===== src/rtl/enemy_hit_detector_if.sv =====
// ---------------------------------------------------------------------------
// enemy_hit_detector_if
//   Groups the raster-side inputs and collision-side outputs of
//   enemy_hit_detector into one bundle.
//
//   Signals:
//     startOfFrame  one-cycle pulse at start of each frame
//     pixelX/Y      current raster position (11-bit signed)
//     topLeftX/Y    enemy sprite top-left corner (11-bit signed)
//     enemyDR       enemy draw request for the current pixel
//     obstacleDR    wall/brick draw request for the current pixel
//     bombDR        bomb draw request (only with ENEMY_HIT_BOMB_EN)
//     collision     one-cycle hit pulse, at most one per frame
//     HitEdgeCode   one-hot edge of the last reported hit
//     hitMask       OR of all edge codes seen this frame
//     state         frame FSM state (0 = armed, 1 = reported)
//
//   Handshake: there is no back-pressure. Every input is a per-pixel
//   sample taken on every rising clock edge; collision is a pulse that
//   is valid for exactly the one cycle it is high.
//
//   Optional feature macro: ENEMY_HIT_BOMB_EN (adds bombDR).
// ---------------------------------------------------------------------------
interface enemy_hit_detector_if;
    logic               startOfFrame;
    logic signed [10:0] pixelX;
    logic signed [10:0] pixelY;
    logic signed [10:0] topLeftX;
    logic signed [10:0] topLeftY;
    logic               enemyDR;
    logic               obstacleDR;
`ifdef ENEMY_HIT_BOMB_EN
    logic               bombDR;
`endif
    logic               collision;
    logic [3:0]         HitEdgeCode;
    logic [3:0]         hitMask;
    logic               state;

    modport master (
        output startOfFrame, pixelX, pixelY, topLeftX, topLeftY,
        output enemyDR, obstacleDR,
`ifdef ENEMY_HIT_BOMB_EN
        output bombDR,
`endif
        input  collision, HitEdgeCode, hitMask, state
    );

    modport slave (
        input  startOfFrame, pixelX, pixelY, topLeftX, topLeftY,
        input  enemyDR, obstacleDR,
`ifdef ENEMY_HIT_BOMB_EN
        input  bombDR,
`endif
        output collision, HitEdgeCode, hitMask, state
    );
endinterface


===== src/rtl/enemy_hit_detector.sv =====
// ---------------------------------------------------------------------------
// enemy_hit_detector
//   Per-pixel collision classifier for one enemy sprite. When the enemy's
//   draw request overlaps an obstacle draw request, the overlapping pixel
//   is classified by which sprite edge band it lies in, and the first
//   single-edge hit of each frame is reported as a one-cycle pulse.
//
//   Ports:
//     clk    system clock
//     reset  asynchronous reset, active-high
//     bus    enemy_hit_detector_if.slave (raster inputs, hit outputs,
//            FSM state for debug)
//
//   Pipeline: pixel sampled at edge N -> stage 1 (hit, offsets) ->
//   stage 2 (hit, edge code) -> collision shows combinationally from
//   stage 2 during cycle N+2. HitEdgeCode/hitMask update on the edge
//   that closes the pulse cycle.
//
//   Optional feature macro: ENEMY_HIT_BOMB_EN -- bombDR also counts as an
//   obstacle.
// ---------------------------------------------------------------------------
module enemy_hit_detector #(
    parameter int OBJECT_WIDTH_X = 32,
    parameter int OBJECT_HIGHT_Y = 32,
    parameter int EDGE_MARGIN    = 4
) (
    input  logic                 clk,
    input  logic                 reset,
    enemy_hit_detector_if.slave  bus
);
    typedef enum logic {
        ARMED_ST    = 1'b0,
        REPORTED_ST = 1'b1
    } state_t;

    localparam logic signed [10:0] ZERO_S   = 11'sd0;
    localparam logic signed [10:0] WIDTH_S  = 11'(OBJECT_WIDTH_X);
    localparam logic signed [10:0] HEIGHT_S = 11'(OBJECT_HIGHT_Y);
    localparam logic signed [10:0] MARGIN_S = 11'(EDGE_MARGIN);
    localparam logic signed [10:0] RIGHT_S  = 11'(OBJECT_WIDTH_X - EDGE_MARGIN);
    localparam logic signed [10:0] BOTTOM_S = 11'(OBJECT_HIGHT_Y - EDGE_MARGIN);

    // ---------------- stage 1: overlap and sprite-relative offset ----------
    logic               blocker;
    logic               hit1;
    logic signed [10:0] off_x1;
    logic signed [10:0] off_y1;

`ifdef ENEMY_HIT_BOMB_EN
    assign blocker = bus.obstacleDR | bus.bombDR;
`else
    assign blocker = bus.obstacleDR;
`endif

    always_ff @(posedge clk or posedge reset) begin
        if (reset) begin
            hit1   <= 1'b0;
            off_x1 <= '0;
            off_y1 <= '0;
        end else begin
            hit1   <= bus.enemyDR & blocker;
            off_x1 <= bus.pixelX - bus.topLeftX;
            off_y1 <= bus.pixelY - bus.topLeftY;
        end
    end

    // ---------------- edge classification ----------------------------------
    logic       in_box;
    logic [3:0] flags;   // bit order matches the code: {LEFT, TOP, RIGHT, BOTTOM}
    logic [3:0] code1;

    always_comb begin
        in_box = (off_x1 >= ZERO_S) && (off_x1 < WIDTH_S) &&
                 (off_y1 >= ZERO_S) && (off_y1 < HEIGHT_S);
        flags  = {off_x1 <  MARGIN_S,
                  off_y1 <  MARGIN_S,
                  off_x1 >= RIGHT_S,
                  off_y1 >= BOTTOM_S};
        code1  = 4'b0000;
        // Corners (two flags) and the interior (no flags) are ambiguous
        // and deliberately classify as "no edge".
        if (in_box && (flags != 4'b0000) && ((flags & (flags - 4'd1)) == 4'b0000))
            code1 = flags;
    end

    // ---------------- stage 2 ----------------------------------------------
    logic       hit2;
    logic [3:0] code2;

    always_ff @(posedge clk or posedge reset) begin
        if (reset) begin
            hit2  <= 1'b0;
            code2 <= 4'b0000;
        end else begin
            hit2  <= hit1;
            code2 <= code1;
        end
    end

    // ---------------- frame FSM --------------------------------------------
    state_t     state, state_next;
    logic [3:0] hit_edge_code, hit_edge_code_next;
    logic [3:0] hit_mask, hit_mask_next;
    logic       pulse;

    always_ff @(posedge clk or posedge reset) begin
        if (reset) begin
            state         <= ARMED_ST;
            hit_edge_code <= 4'b0000;
            hit_mask      <= 4'b0000;
        end else begin
            state         <= state_next;
            hit_edge_code <= hit_edge_code_next;
            hit_mask      <= hit_mask_next;
        end
    end

    always_comb begin
        state_next         = state;
        hit_edge_code_next = hit_edge_code;
        hit_mask_next      = hit_mask;
        pulse              = 1'b0;
        if (bus.startOfFrame) begin
            // Frame boundary wins over a hit sitting in stage 2 this cycle.
            state_next    = ARMED_ST;
            hit_mask_next = 4'b0000;
        end else if (hit2 && (code2 != 4'b0000)) begin
            hit_mask_next = hit_mask | code2;
            if (state == ARMED_ST) begin
                pulse              = 1'b1;
                hit_edge_code_next = code2;
                state_next         = REPORTED_ST;
            end
        end
    end

    assign bus.collision   = pulse;
    assign bus.HitEdgeCode = hit_edge_code;
    assign bus.hitMask     = hit_mask;
    assign bus.state       = state;
endmodule


===== src/flat_wrapper.sv =====
// flat-port wrapper written by rule: the top's interface ports become plain ports
module enemy_hit_detector_flat 
#(
    parameter int OBJECT_WIDTH_X = 32,
    parameter int OBJECT_HIGHT_Y = 32,
    parameter int EDGE_MARGIN    = 4
)
  (clk, reset, bus_startOfFrame, bus_pixelX, bus_pixelY, bus_topLeftX, bus_topLeftY, bus_enemyDR, bus_obstacleDR, bus_collision, bus_HitEdgeCode, bus_hitMask, bus_state);
  enemy_hit_detector_if bus_i ();
  input  logic clk;
  input  logic reset;
  input wire logic [$bits(bus_i.startOfFrame)-1:0] bus_startOfFrame;
  input wire logic [$bits(bus_i.pixelX)-1:0] bus_pixelX;
  input wire logic [$bits(bus_i.pixelY)-1:0] bus_pixelY;
  input wire logic [$bits(bus_i.topLeftX)-1:0] bus_topLeftX;
  input wire logic [$bits(bus_i.topLeftY)-1:0] bus_topLeftY;
  input wire logic [$bits(bus_i.enemyDR)-1:0] bus_enemyDR;
  input wire logic [$bits(bus_i.obstacleDR)-1:0] bus_obstacleDR;
  output wire logic [$bits(bus_i.collision)-1:0] bus_collision;
  output wire logic [$bits(bus_i.HitEdgeCode)-1:0] bus_HitEdgeCode;
  output wire logic [$bits(bus_i.hitMask)-1:0] bus_hitMask;
  output wire logic [$bits(bus_i.state)-1:0] bus_state;
  assign bus_i.startOfFrame = bus_startOfFrame;
  assign bus_i.pixelX = bus_pixelX;
  assign bus_i.pixelY = bus_pixelY;
  assign bus_i.topLeftX = bus_topLeftX;
  assign bus_i.topLeftY = bus_topLeftY;
  assign bus_i.enemyDR = bus_enemyDR;
  assign bus_i.obstacleDR = bus_obstacleDR;
  assign bus_collision = bus_i.collision;
  assign bus_HitEdgeCode = bus_i.HitEdgeCode;
  assign bus_hitMask = bus_i.hitMask;
  assign bus_state = bus_i.state;
  enemy_hit_detector #(.OBJECT_WIDTH_X(OBJECT_WIDTH_X), .OBJECT_HIGHT_Y(OBJECT_HIGHT_Y), .EDGE_MARGIN(EDGE_MARGIN)) u_core (.clk(clk), .reset(reset), .bus(bus_i));
endmodule

===== config.mk =====
export PLATFORM = asap7
export DESIGN_NAME = enemy_hit_detector_flat
export DESIGN_NICKNAME = d
export VERILOG_FILES = /design/src/rtl/enemy_hit_detector_if.sv /design/src/rtl/enemy_hit_detector.sv /design/src/flat_wrapper.sv
export SDC_FILE = /design/constraint.sdc
export NUM_CORES = 1
export LEC_CHECK = 0
export ABC_AREA = 1
export ABC_CLOCK_PERIOD_IN_PS = 245
export BUFFER_PORTS_ARGS = -buffer_cell BUFx2_ASAP7_75t_R
export CAP_MARGIN = 20
export CORE_ASPECT_RATIO = 1.75
export CORE_MARGIN = 0.5
export CORE_UTILIZATION = 60
export CORNER = BC
export CTS_BUF_LIST = BUFx16f_ASAP7_75t_R
export CTS_CLUSTER_DIAMETER = 20
export DETAILED_ROUTE_END_ITERATION = 6
export MAX_ROUTING_LAYER = M5
export PLACE_DENSITY = 0.87
export SLEW_MARGIN = 30
export SYNTH_ARGS = -nofsm -noshare
export SYNTH_HDL_FRONTEND = slang
export SYNTH_SLANG_ARGS = --single-unit
export TNS_END_PERCENT = 1

===== constraint.sdc =====
# times in ps, capacitances in fF
create_clock -name clk -period 245 [get_ports clk]
set_input_delay 12.25 -clock clk [delete_from_list [all_inputs] [get_ports clk]]
set_output_delay 12.25 -clock clk [all_outputs]
set_load 1 [all_outputs]

==> results by stage, run 1 <==
Flow run:
- Across the run, the number of max-cap violations was 0.

Min path:
- The worst hold path belongs to the class input port to register.
- The instance count along the most critical hold path is 3.
- The capture endpoint of the worst hold path is u_core.off_x1[10].
- In this run the most critical hold path is launched from bus_topLeftX[10].

Synth:
- Ranked by total cell area, the synthesized netlist is headed by DFFASRHQNx1_ASAP7_75t_R (33%), INVx1_ASAP7_75t_R (7.3%), AOI21x1_ASAP7_75t_R (6.8%).
- The post-synthesis cell area is 37.6 sq um.
- The number of synthesis warnings is 1.
- The number of distinct library cell variants in the gate-level netlist after synthesis is 26.
- The post-synthesis cell type with the largest combined area is DFFASRHQNx1_ASAP7_75t_R.
- Synthesis handed over a netlist of slightly below 300 instances.
- The portion of synthesized cell area occupied by the leading cell type is 33.3%.
- The sequential element share of the synthesized area is 33.3%.
- Counting flops and latches in the post-synthesis netlist gives 33.
- Each instance of the synthesized netlist takes up on average 0.128 sq um.

Floorplan:
- The horizontal extent of the die is between 6 and 7 um.
- The floorplan step defined a die boundary enclosing 80.1 sq um.
- 59 I/O pins were placed.
- The core region is 60.9 sq um.
- Once the floorplan was initialized, standard cells occupied 61.7% of the core.
- The number of cell rows is 38.
- In this run the vertical extent of the chip is roughly 11 um.

Setup path:
- The delay of the slowest cell on the worst path is 48 ps.
- Setup slack on the worst reg-to-reg path comes out at 72 ps.
- The worst reg2reg path endpoint is u_core.code2[0].
- The startpoint identified for the worst register-to-register timing path is u_core.off_y1[10].
- Among all stages on the critical path, the largest delay is contributed by DFFASRHQNx1_ASAP7_75t_R.
- At the worst endpoint, the arrival time is 178 ps.
- The endpoint required time on the critical path is 233 ps.
- The worst register-to-register path has a depth of 6.
- The startpoint of the most critical setup path is u_core.code2[2].
- The critical setup path kind is register to output port.
- STA classifies the critical path endpoint as an output port.
- STA classifies the critical path startpoint as a register.
- The maximum fanout count along the critical path is 9.
- The critical path goes through AND3x1 > AOI21x1 > AND3x1 > BUFx2.
- The cell occurring most often along the worst timing path is AND3x1_ASAP7_75t_R.

GRT:
- The maximum number of pins on one net before global-route repair is 34.
- The total track usage is between 10% and 20%.
- The first global-routing pass estimated about 1000 um of wire.
- The final global-route overflow total is 0.
- The number of global-route vias before repair came to 2630.

Clocking:
- The TritonCTS clock tree is done.
- Clock-pin slew was measured on the worst setup and hold paths at 8 ps.
- Buffers added to address setup during post-CTS repair amount to 0.
- Buffers inserted during clock tree synthesis total 5.
- CTS built an H-tree with a depth of 2.
- The post-cts sizing count is 0.
- The buffer type at the clock tree root is BUFx16f_ASAP7_75t_R.
- The clock passes through at most 2 buffers.
- The clock drives 33 sinks.
- In this run, post-CTS hold repair placed 2 buffers.
- The clock latency on the worst-skew pair is 31 ps.

Outcome:
- The run finished with clean final reports.

Finish:
- The post-layout net count is 440.
- The layout cell share with drive strength beyond 1 is a little over a third.
- The finished cells cover 47.3 sq um.
- The number of antenna diodes in the final layout is 0.
- In the layout the commonest cells are INVx1_ASAP7_75t_R (63), BUFx2_ASAP7_75t_R (60), DFFASRHQNx1_ASAP7_75t_R (33), TIEHIx1_ASAP7_75t_R (33), NOR2x1_ASAP7_75t_R (27).
- The most common cell after layout, fill and taps aside is INVx1_ASAP7_75t_R.
- The layout-stage area growth over the synthesis result is 25.7%.

STA:
- The number of hold violations in the final report is 0.
- The worst path uses 77.8% of the clock period.
- The worst slew margin relative to its limit is roughly 40%.
- In the final timing run, aggregate negative setup slack is 0 ps.
- Timing would allow up to 5.25 GHz.
- The post-route minimum period is between 150 and 200 ps.
- Between clock sinks in the finished design, the worst skew comes to 1.75 ps.
- The count of pins over their slew limit is 0.
- After layout, the worst setup slack is 54.4 ps.
- Setup violations remaining at the end of the flow were counted as 0.
- Setup repair after global routing left no endpoint under its margin.
- At the pin with the least slew margin, the transition time is between 150 and 200 ps.

Routing:
- The number of DRC markers in iteration 0 is 12.
- After detailed routing, the number of vias per cell comes to 5.15.
- Dividing the detail-routed wire length by the instance count gives 1.12 um.
- For this run, the detailed router's first-pass iteration total came to 2.
- The number of routed nets with antenna violations is 0.
- The residual DRC count is 0.
- The M2 layer wirelength in the final routing is 144 um.
- Summed over all nets, wire length on M3 after detailed routing comes to 333 um.
- The via count of the routed design is 2412.
- Wire segments on M4 add up to 19 um in the final route.
- The total routed wirelength is approximately 520 um.
- The highest layer used for signal routing is M5.

Placed design:
- The routability congestion estimate is about 0.55.
- The detailed placement HPWL is roughly 470 um.
- The post-placement worst setup slack is approximately 76 ps.
- The cell area after placement is 45.4 sq um.
- Input and output buffers added on the ports amount to 58.

Power:
- In this run the power density over the cells is 15000 nW/um^2.
- IR analysis of the VDD net gives a maximum drop of ~5.6 mV.
- Summed over all cells, the static leakage comes to about 26 nW.
- After layout, the design draws a total of 0.709 mW.
==> cell type report <==
class	count	area (sq um)
sequential	33	12.5
tie	33	1.44
clock inverter	3	0.175
clock buffer	5	1.60
tap	76	2.22
inverter	71	3.22
fill	329	13.7
timing repair buffer	60	4.37
multi-input combinational	187	21.7
==> per-stage QoR <==
step | utilization [%] | cells | hold WS, ps
floorplan | - | 325 | 13.7
global placement | 74.4 | 458 | 25.6
detailed placement | 74.4 | 458 | 25.4
CTS | 77.6 | 468 | 4.77
global route | 77.6 | 468 | 5.20
finish | 77.6 | 468 | 4.88
==> cells by family (layout without fill, tap and decap cells) <==
logic type | count (synthesis) | after routing | synth area share (%)
DFF | 33 | 33 | 33.3
other | 1 | 33 | 0.116
xor gates and xnor gates | 31 | 31 | 13.6
adders and majority gates | 3 | 3 | 1.05
buffers and inverters | 72 | 139 | 8.80
AOI/OAI and AO/OA | 60 | 60 | 17.6
and+or+nand+nor | 93 | 93 | 25.6
==> routing by layer <==
layer,track usage (%),vias to the layer above
M1,-,1036
M2,14.8,1257
M3,23.5,82
M4,2.04,37
M5,3.73,0
M6,-,0
M7,-,-
==> synth_stat cells, drive strengths merged <==
| cell | instances |
|---|---|
| TIEHI | 1 |
| AO21 | 8 |
| OR3 | 2 |
| NOR3 | 4 |
| OAI21 | 19 |
| AND3 | 5 |
| AOI21 | 22 |
| OA21 | 11 |
| XOR2 | 16 |
| XNOR2 | 15 |
| OR4 | 1 |
| NAND2 | 21 |
| NAND3 | 5 |
| AND2 | 19 |
| OR2 | 3 |
| INV | 71 |
| NOR2 | 33 |
| MAJ | 3 |
| DFFASRHQN | 33 |
| BUF | 1 |
==> registers in the layout (all words and copies together) (netlist names) <==
signal and cells:
u_core.bus.hitMask 4, u_core.code2 4, u_core.off_y1 9, u_core.hit2 1, u_core.bus.HitEdgeCode 4, u_core.hit1 1
u_core.off_x1 9, u_core.bus.state 1
==> worst max-delay path, delay by kind of cell (launching register included) <==
| kind | cells | cell delay (ps) |
|---|---|---|
| simple gates | 2 | 62 |
| flops | 1 | 48 |
| buf+inv | 1 | 22 |
| compound gates | 1 | 14 |
==> power by group <==
part / switching (mW) / leakage [nW] / internal, mW
registers: 0.0138 / 3.71 / 0.186
clock network: 0.0873 / 1.73 / 0.189
logic: 0.126 / 20.5 / 0.107
==> worst max-delay path by stage <==
| stage | to | slack (ps) | depth (start not counted) |
|---|---|---|---|
| 6_report | bus_collision | 54 | 4 |
| 5_1_grt | bus_collision | 49 | 4 |
| 4_1_cts | bus_collision | 54 | 4 |
| 3_5_place_dp | u_core.code2[2] | 76 | 6 |
| 3_3_place_gp | u_core.code2[0] | 82 | 6 |
| 2_1_floorplan | u_core.code2[0] | 84 | 6 |
No activity file was read; power rests on OpenSTA's default activity.
==> inputs of run 2 (changes only) <==
--- a/config.mk
+++ b/config.mk
@@ -5,19 +5,19 @@
 export SDC_FILE = /design/constraint.sdc
 export NUM_CORES = 1
 export LEC_CHECK = 0
-export ABC_AREA = 1
-export ABC_CLOCK_PERIOD_IN_PS = 245
+export ABC_AREA = 0
+export ABC_CLOCK_PERIOD_IN_PS = 170
 export BUFFER_PORTS_ARGS = -buffer_cell BUFx2_ASAP7_75t_R
 export CAP_MARGIN = 20
 export CORE_ASPECT_RATIO = 1.75
 export CORE_MARGIN = 0.5
-export CORE_UTILIZATION = 60
+export CORE_UTILIZATION = 49
 export CORNER = BC
 export CTS_BUF_LIST = BUFx16f_ASAP7_75t_R
 export CTS_CLUSTER_DIAMETER = 20
 export DETAILED_ROUTE_END_ITERATION = 6
 export MAX_ROUTING_LAYER = M5
-export PLACE_DENSITY = 0.87
+export PLACE_DENSITY = 0.78
 export SLEW_MARGIN = 30
 export SYNTH_ARGS = -nofsm -noshare
 export SYNTH_HDL_FRONTEND = slang
==> constraint.sdc (replaced) <==
# times in ps, capacitances in fF
create_clock -name clk -period 170 [get_ports clk]
set_input_delay 8.5 -clock clk [delete_from_list [all_inputs] [get_ports clk]]
set_output_delay 8.5 -clock clk [all_outputs]
set_load 1 [all_outputs]
==> run 2 against run 1 <==
Wire length down 16%. Critical path depth is 1 higher. Global-route usage is 2.1 points lower. Via count is 13% lower. Register-to-register slack worse by 67 ps. Final cell count decreased by 15%. Clock-buffer cell count unchanged. Non-clock buffer count up 16. Hold slack worse by 3.8 ps. Area after synthesis decreased by 18%. Largest cell class unchanged.
==> results by stage, run 2 <==
GRT:
- The global-route wire length before repair was 806 um (-17%).
- The final global-route overflow total was 0 (unchanged).
- The number of global-route vias before repair was 2281 (-13%).
- The maximum number of pins on one net before global-route repair is 20 (-41%).
- The total track usage came to 9.95% (-2.1 points).

Synth:
- The adder and majority cell fraction of the synthesized area is 5.52% (+4.5 points).
- The most instantiated flip-flop cell in the synthesis netlist is DFFASRHQNx1_ASAP7_75t_R.
- The number of synthesis warnings came to 1 (unchanged).
- The sequential element share of the synthesized area is 40.5% (+7.2 points).
- After synthesis, the cell types taking the most area are DFFASRHQNx1_ASAP7_75t_R (40%), XNOR2x2_ASAP7_75t_R (8.8%), XOR2x2_ASAP7_75t_R (6.7%).
- The number of distinct library cell variants in the gate-level netlist after synthesis is 30 (+15%).
- The simple-gate share of the synthesized area was 16.0% (-9.5 points).
- The synthesized-area fraction occupied by xor and xnor cells is 17.8% (+4.2 points).
- The post-synthesis cell area came to 30.9 sq um (-18%).
- By instance count, the leading cell after synthesis is INVx1_ASAP7_75t_R.
- The number of instances in the synthesized netlist is 210 (-28%).
- The portion of synthesized cell area occupied by the leading cell type was 40.5% (+7.2 points).
- The fraction of registers with async set/reset is 100% (unchanged).
- Ranked by instance count, the synthesized netlist is headed by INVx1_ASAP7_75t_R (35), DFFASRHQNx1_ASAP7_75t_R (33), XNOR2x2_ASAP7_75t_R (17).
- The flip-flop and latch count after synthesis is 33 (unchanged).
- DFFASRHQNx1_ASAP7_75t_R takes more of the synthesized area than any other cell.
- The dominant combinational cell family by area after synthesis is XOR/XNOR gates.
- The mean instance size in the synthesized netlist came to 0.147 sq um (+15%).
- The compound-gate portion of the synthesized area is 14.8% (-2.8 points).

Clocking:
- The deepest clock path buffer count is 2 (unchanged).
- The clock sink count is 33 (unchanged).
- The TritonCTS clock tree is done.
- The number of levels the H-tree was split into is 2 (unchanged).
- The clock transition time at the flip-flop clock pins of the worst setup and hold paths is 7 ps (about the same).
- The clock buffer count from CTS is 5 (unchanged).
- In this run the clock root is driven by a BUFx16f_ASAP7_75t_R.
- The clock latency on the worst-skew pair is 31 ps (about the same).

STA:
- The worst clock skew was 2.44 ps (+0.687 ps).
- In the finished design, the share of the clock period the worst path needs comes to 97.1%.
- The transition time of the tightest slew-check pin is 92.5 ps (-101 ps).
- The worst-case hold slack was 1.06 ps (-3.82 ps).
- Setup repair after global routing could not meet its margin everywhere.
- The post-route minimum period is 165 ps.
- Static timing analysis puts the maximum clock frequency at a little over 6 GHz.
- The final worst-path setup slack came to 4.92 ps (-49.5 ps).
- The worst slew margin relative to its limit is 71.1% (+32 points).
- The count of pins over their slew limit was 0 (unchanged).
- The count of final setup violators is 0 (unchanged).
- The number of hold violations in the final report is 0 (unchanged).

Finish:
- In the layout the commonest cells are BUFx2_ASAP7_75t_R (62), INVx1_ASAP7_75t_R (36), DFFASRHQNx1_ASAP7_75t_R (33), TIEHIx1_ASAP7_75t_R (33), XNOR2x2_ASAP7_75t_R (17).
- Leaving out fill and tap cells, the most frequent cell in the layout is BUFx2_ASAP7_75t_R.
- The layout cell share with drive strength beyond 1 is 49.4% (+13 points).
- The post-layout net count is 373 (-15%).
- The number of diodes added for antenna fixing was 0 (unchanged).
- The layout-stage area growth over the synthesis result is 35.8%.
- In the final layout, the registers with the most flip-flops are u_core.off_x1: 9 flops, u_core.off_y1: 9 flops.
- The final cell utilization of the core was 68.9% (-8.7 points).

Routing:
- The number of DRC markers in iteration 0 was 20 (+8).
- The detailed-routing iteration count for the pre-antenna-repair pass came to 3 (+1).
- The residual DRC count is 0 (unchanged).
- The average wire per standard cell came to 1.11 um (-1.3%).
- The via count of the routed design is 2108 (-13%).
- The routed length on M4 came to 24 um (+26%).
- The total routed wirelength was 442 um (-16%).
- The via-per-instance ratio came to 5.27 (+2.3%).
- The length of routed M3 wiring came to 273 um (-18%).
- The number of routed nets with antenna violations is 0 (unchanged).
- The M2 layer wirelength in the final routing is 116 um (-19%).

Min path:
- The hold path startpoint is bus_pixelY[10].
- The instance count along the most critical hold path was 3 (unchanged).
- The path class of the tightest hold or removal check is input port to register.
- The capture endpoint of the worst hold path is u_core.off_y1[10].

Placed design:
- The count of port buffers added during placement is 58 (unchanged).
- The routability congestion estimate came to 0.533 (-3.5%).
- The detailed placement HPWL is 402 um (-15%).
- The post-placement worst setup slack was 1.28 ps (-74.8 ps).

Power:
- The relative contribution of the clock network to total power was 42.2% (+3.2 points).
- The portion of total power attributed to combinational logic is 27.1% (-5.7 points).
- The leakage power total came to 23.9 nW (-7.9%).
- The reported net switching power is 0.239 mW (+5.2%).
- The switching share of power came to 26.1% (-6.0 points).
- The total power per unit cell area is 21900 nW/um^2 (+46%).
- The worst-case vdd ir drop was 8.91 mV (+59%).
- The sequential share of power is 30.7% (+2.5 points).
- The total internal power is 0.678 mW (+41%).

Floorplan:
- The horizontal extent of the die was 7.00 um (+0.26%).
- The initial standard-cell utilization of the core came to 50.7% (-11 points).
- The core area is 60.9 sq um (unchanged).
- The number of cell rows came to 38 (unchanged).
- The die extent in y is 11.5 um (+0.28%).
- The full die area is 80.6 sq um (+0.54%).
- The number of primary I/O pins came to 59 (unchanged).

Setup path:
- The startpoint of the most critical register-to-register path is u_core.off_y1[9].
- The kind of capture point of the worst setup path is a register.
- The startpoint of the most critical setup path is u_core.off_y1[9].
- The data arrival time of the worst path is 183 ps (+4 ps).
- The count of cells along the worst register-to-register path is 5 (-1).
- The critical path startpoint category is a register.
- In this run the critical register-to-register path is captured at u_core.code2[1].
- The critical path is of the register to register type.
- The internal reg-to-reg setup slack is 5 ps (-67 ps).
- The endpoint required time on the critical path is 188 ps (-45 ps).
- The maximum fanout count along the critical path is 2 (-7).

Flow run:
- The number of violations of the max-capacitance limit is 0 (unchanged).

Outcome:
- The flow ran to the end, and the final reports show no timing, DRC or antenna violations.
## run 2: changes by cell type after synthesis, sizes merged, moves of 5 or more
cell,before,now
AND4,0,7
AO21,8,14
OAI21,19,3
MAJ,3,13
AOI21,22,0
NAND2,21,9
INV,71,35
XNOR2,15,20
AND2,19,10
NOR2,33,7
## run 2: worst max-delay path by stage
stage                   endpoint  slack (ps)  cells past startpoint
5_1_grt          u_core.code2[1]        -0.5                      5
2_1_floorplan    u_core.code2[1]           8                      5
4_1_cts          u_core.code2[1]           4                      5
3_5_place_dp   u_core.off_y1[10]           1                      8
6_report         u_core.code2[1]           5                      5
3_3_place_gp   u_core.off_y1[10]           3                      8
## run 2: routing by layer
| metal | part of all wire, % | global-route usage (%) | vias up |
|---|---|---|---|
| M3 | 62 | 18.9 | 89 |
| M2 | 26 | 11.1 | 1102 |
| M7 | 0 | - | - |
| M6 | 0 | - | 0 |
| M4 | 5.4 | 2.65 | 34 |
| M1 | - | - | 883 |
| M5 | 6.1 | 3.89 | 0 |
## run 2: cells by family after synthesis
group                    after synthesis
adder cells (fa/ha/maj)               13
flip-flops                            33
AND/OR/NAND/NOR                       53
other                                  1
buffers and inverters                 36
AO/OA/AOI/OAI                         40
XOR/XNOR                              34
## run 2: timing repair
item | CTS | global route
setup buffers | 0 | 0
gates cloned | 0 | 0
hold buffers | 4 | 0
endpoints found under the hold margin | 19 | 0
setup endpoints to repair | 1 | 1
gates resized for setup | 1 | 0
## run 2: area by class of cell
type	instances	area [sq um]
clock buffer	5	1.60
clock inverter	2	0.102
fill	334	19.0
inverter	35	1.53
multi-input combinational	140	16.8
sequential	33	12.5
tap	76	2.22
tie	33	1.44
timing repair buffer	76	5.80
## run 2: per-stage QoR
step                      setup TNS (ps)  std cells  area (sq um)  total power, mW
final                                  0        400          42.0            0.917
after global routing              -0.483        400          42.0            0.945
after CTS                              0        400          42.0            0.923
after detailed placement               0        389          39.9            0.533
after global placement                 0        389          39.9            0.529
after floorplan                        0        242          32.3            0.470
## run 2: critical path: stages (launching register included)
cell,delay [ps]
DFFASRHQNx1_ASAP7_75t_R,38
AND4x1_ASAP7_75t_R,23
AND3x1_ASAP7_75t_R,22
AND4x1_ASAP7_75t_R,26
AND3x1_ASAP7_75t_R,24
AND3x1_ASAP7_75t_R,19
## run 2: power groups by stage
stage / Clock [mW] / Combinational (mW) / Sequential (mW)
floorplan: 0 / 0.185 / 0.286
global placement: 0 / 0.245 / 0.285
detailed placement: 0 / 0.247 / 0.286
CTS: 0.391 / 0.249 / 0.282
global route: 0.401 / 0.260 / 0.284
finish: 0.387 / 0.248 / 0.282
==> inputs of run 3 (changes only) <==
--- a/config.mk
+++ b/config.mk
@@ -18,6 +18,7 @@
 export DETAILED_ROUTE_END_ITERATION = 6
 export MAX_ROUTING_LAYER = M5
 export PLACE_DENSITY = 0.78
+export REMOVE_ABC_BUFFERS = 1
 export SLEW_MARGIN = 30
 export SYNTH_ARGS = -nofsm -noshare
 export SYNTH_HDL_FRONTEND = slang
==> run 3 against run 2 <==
Non-clock buffer count fell by 3. Worst setup slack lost 2.4 ps. Clock-buffer cell count unchanged. Power down 0.23%. Critical path type unchanged. Critical endpoint is now u_core.code2[0].
==> results by stage, run 3 (synthesis results as in run 2) <==
Setup path:
- The kind of capture point of the worst setup path is a register.
- The delay of the slowest cell on the worst path is 38 ps (about the same).
- The largest individual stage delay along the critical path comes from the cell DFFASRHQNx1_ASAP7_75t_R.
- The data arrival time of the worst path was 183 ps (about the same).
- The endpoint required time on the critical path is 186 ps (-2 ps).
- The critical setup path kind is register to register.
- The maximum fanout count along the critical path came to 3 (+1).
- The worst setup path is launched from a register.
- Traced cell by cell, the critical path runs through AND4x1 > AND3x1 > AND4x1 > AND3x1 > OAI21x1 > NOR2x1.
- The count of cells along the worst register-to-register path is 6 (+1).

Clocking:
- TritonCTS built the clock tree.
- The clock latency on the worst-skew pair is 31 ps (about the same).
- The root buffer cell chosen for the clock tree is BUFx16f_ASAP7_75t_R.
- The clock sink count is 33 (unchanged).
- The clock buffer count from CTS came to 5 (unchanged).
- The clock transition time at the flip-flop clock pins of the worst setup and hold paths is 7 ps (about the same).
- The deepest clock path buffer count is 2 (unchanged).
- The number of levels the H-tree was split into is 2 (unchanged).

Routing:
- The total routed wirelength came to 447 um (+1.1%).
- The detailed-routing iteration count for the pre-antenna-repair pass came to 2 (-1).
- The routed length on M4 is 25 um (+4.2%).
- The via count of the routed design came to 2079 (-1.4%).
- The residual DRC count is 0 (unchanged).
- The via-per-instance ratio came to 5.24 (-0.63%).
- The highest layer used for signal routing is M5.
- The average wire per standard cell is 1.13 um (+1.9%).
- The M2 layer wirelength in the final routing was 122 um (+5.2%).
- The number of DRC markers in iteration 0 is 22 (+10%).
- The length of routed M3 wiring is 274 um (+0.37%).
- The number of routed nets with antenna violations is 0 (unchanged).

Floorplan:
- The horizontal extent of the die is 7.00 um (unchanged).
- The number of primary I/O pins came to 59 (unchanged).
- The core area is 60.9 sq um (unchanged).
- The die extent in y was 11.5 um (unchanged).
- The initial standard-cell utilization of the core is 50.7% (unchanged).
- The full die area is 80.6 sq um (unchanged).
- The number of cell rows is 38 (unchanged).

Finish:
- The layout cell share with drive strength beyond 1 is 49.2% (-0.16 points).
- The post-layout net count was 370 (-0.80%).
- The number of diodes added for antenna fixing is 0 (unchanged).
- The final cell utilization of the core came to 68.6% (-0.24 points).
- The largest registers in the layout are u_core.off_x1: 9 flops, u_core.off_y1: 9 flops.
- In the layout the commonest cells are BUFx2_ASAP7_75t_R (62), INVx1_ASAP7_75t_R (36), DFFASRHQNx1_ASAP7_75t_R (33), TIEHIx1_ASAP7_75t_R (33), XNOR2x2_ASAP7_75t_R (17).
- The most common cell after layout, fill and taps aside is BUFx2_ASAP7_75t_R.
- The layout-stage area growth over the synthesis result is 35.3%.

Placed design:
- The routability congestion estimate is 0.545 (+2.3%).
- The count of port buffers added during placement is 58 (unchanged).
- The post-placement worst setup slack is -0.833 ps (-2.11 ps).
- The detailed placement HPWL came to 397 um (-1.0%).

STA:
- The worst clock skew is 1.92 ps (-0.518 ps).
- The worst slew margin relative to its limit came to 71.8% (+0.70 points).
- The number of hold violations in the final report was 0 (unchanged).
- The post-route minimum period is 167 ps (+2.39 ps).
- The transition time of the tightest slew-check pin is 90.3 ps (-2.23 ps).
- The count of final setup violators is 0 (unchanged).
- The highest clock rate is 5.97 GHz (-1.4%).
- The portion of the clock cycle consumed by the worst path in the final layout came to 98.5% (+1.4 points).
- Setup repair after global routing could not meet its margin everywhere.
- The final worst-path setup slack is 2.53 ps (-2.39 ps).
- The count of pins over their slew limit is 0 (unchanged).

GRT:
- The final global-route overflow total is 0 (unchanged).
- The number of global-route vias before repair is 2232 (-2.1%).
- The global-route wire length before repair came to 806 um (unchanged).
- The total track usage is 10.0% (+0.052 points).
- The maximum number of pins on one net before global-route repair was 20 (unchanged).

Power:
- The worst-case vdd ir drop is 7.31 mV (-18%).
- The total power per unit cell area came to 21900 nW/um^2 (+0.12%).
- The leakage power total is 23.8 nW (-0.54%).

Flow run:
- The number of violations of the max-capacitance limit came to 0 (unchanged).

Outcome:
- The run finished with clean final reports.

Min path:
- In this run the worst hold path is classified as input port to register.
- The instance count along the most critical hold path was 3 (unchanged).
run 3: stage by stage:
step,instance area [sq um],TNS [ps],hold slack (ps),cells,power (mW)
after floorplan,32.2,0,4.15,241,0.470
after global placement,39.7,0,22.1,386,0.526
after detailed placement,39.7,-0.833,22.0,386,0.529
after CTS,41.7,0,1.24,397,0.919
after global routing,41.8,-4.50,0.904,397,0.942
final,41.8,0,1.34,397,0.915
run 3: critical path: cells and delay by family (launching register included):
kind	cells	cell delay, ps
flip-flops	1	38
AO/OA/AOI/OAI	1	11
AND/OR/NAND/NOR	5	103
run 3: where the power goes:
group	internal, mW	switching [mW]
sequential	0.264	0.0190
combinational	0.142	0.104
clock	0.270	0.117
total	0.676	0.239
run 3: layout make-up:
type / count / area [sq um]
multi-input combinational: 140 / 16.9
sequential: 33 / 12.5
clock buffer: 5 / 1.60
clock inverter: 2 / 0.102
timing repair buffer: 73 / 5.54
tie: 33 / 1.44
inverter: 35 / 1.53
tap: 76 / 2.22
fill: 317 / 19.1
run 3: final timing paths:
kind,from,end,slack (ps)
min in group asynchronous,reset,u_core.bus.hitMask[2],9
worst max register to register,u_core.off_x1[9],u_core.code2[0],3
worst min register to register,u_core.hit1,u_core.hit2,32
max in group asynchronous,reset,u_core.off_y1[2],106
worst max-delay path,u_core.off_x1[9],u_core.code2[0],3
worst min-delay path,bus_pixelY[10],u_core.off_y1[10],1
run 3: per-layer routing:
layer,global-route usage [%],vias up
M7,-,-
M1,-,876
M3,19.1,87
M4,2.96,31
M5,3.26,0
M2,11.3,1085
M6,-,0
run 3: what timing repair did:
item | CTS | global route
endpoints found under the setup margin | 1 | 2
endpoints found under the hold margin | 19 | 0
gates resized for setup | 1 | 2
hold buffers | 4 | 0
setup buffers | 0 | 0
pin swaps | 0 | 2
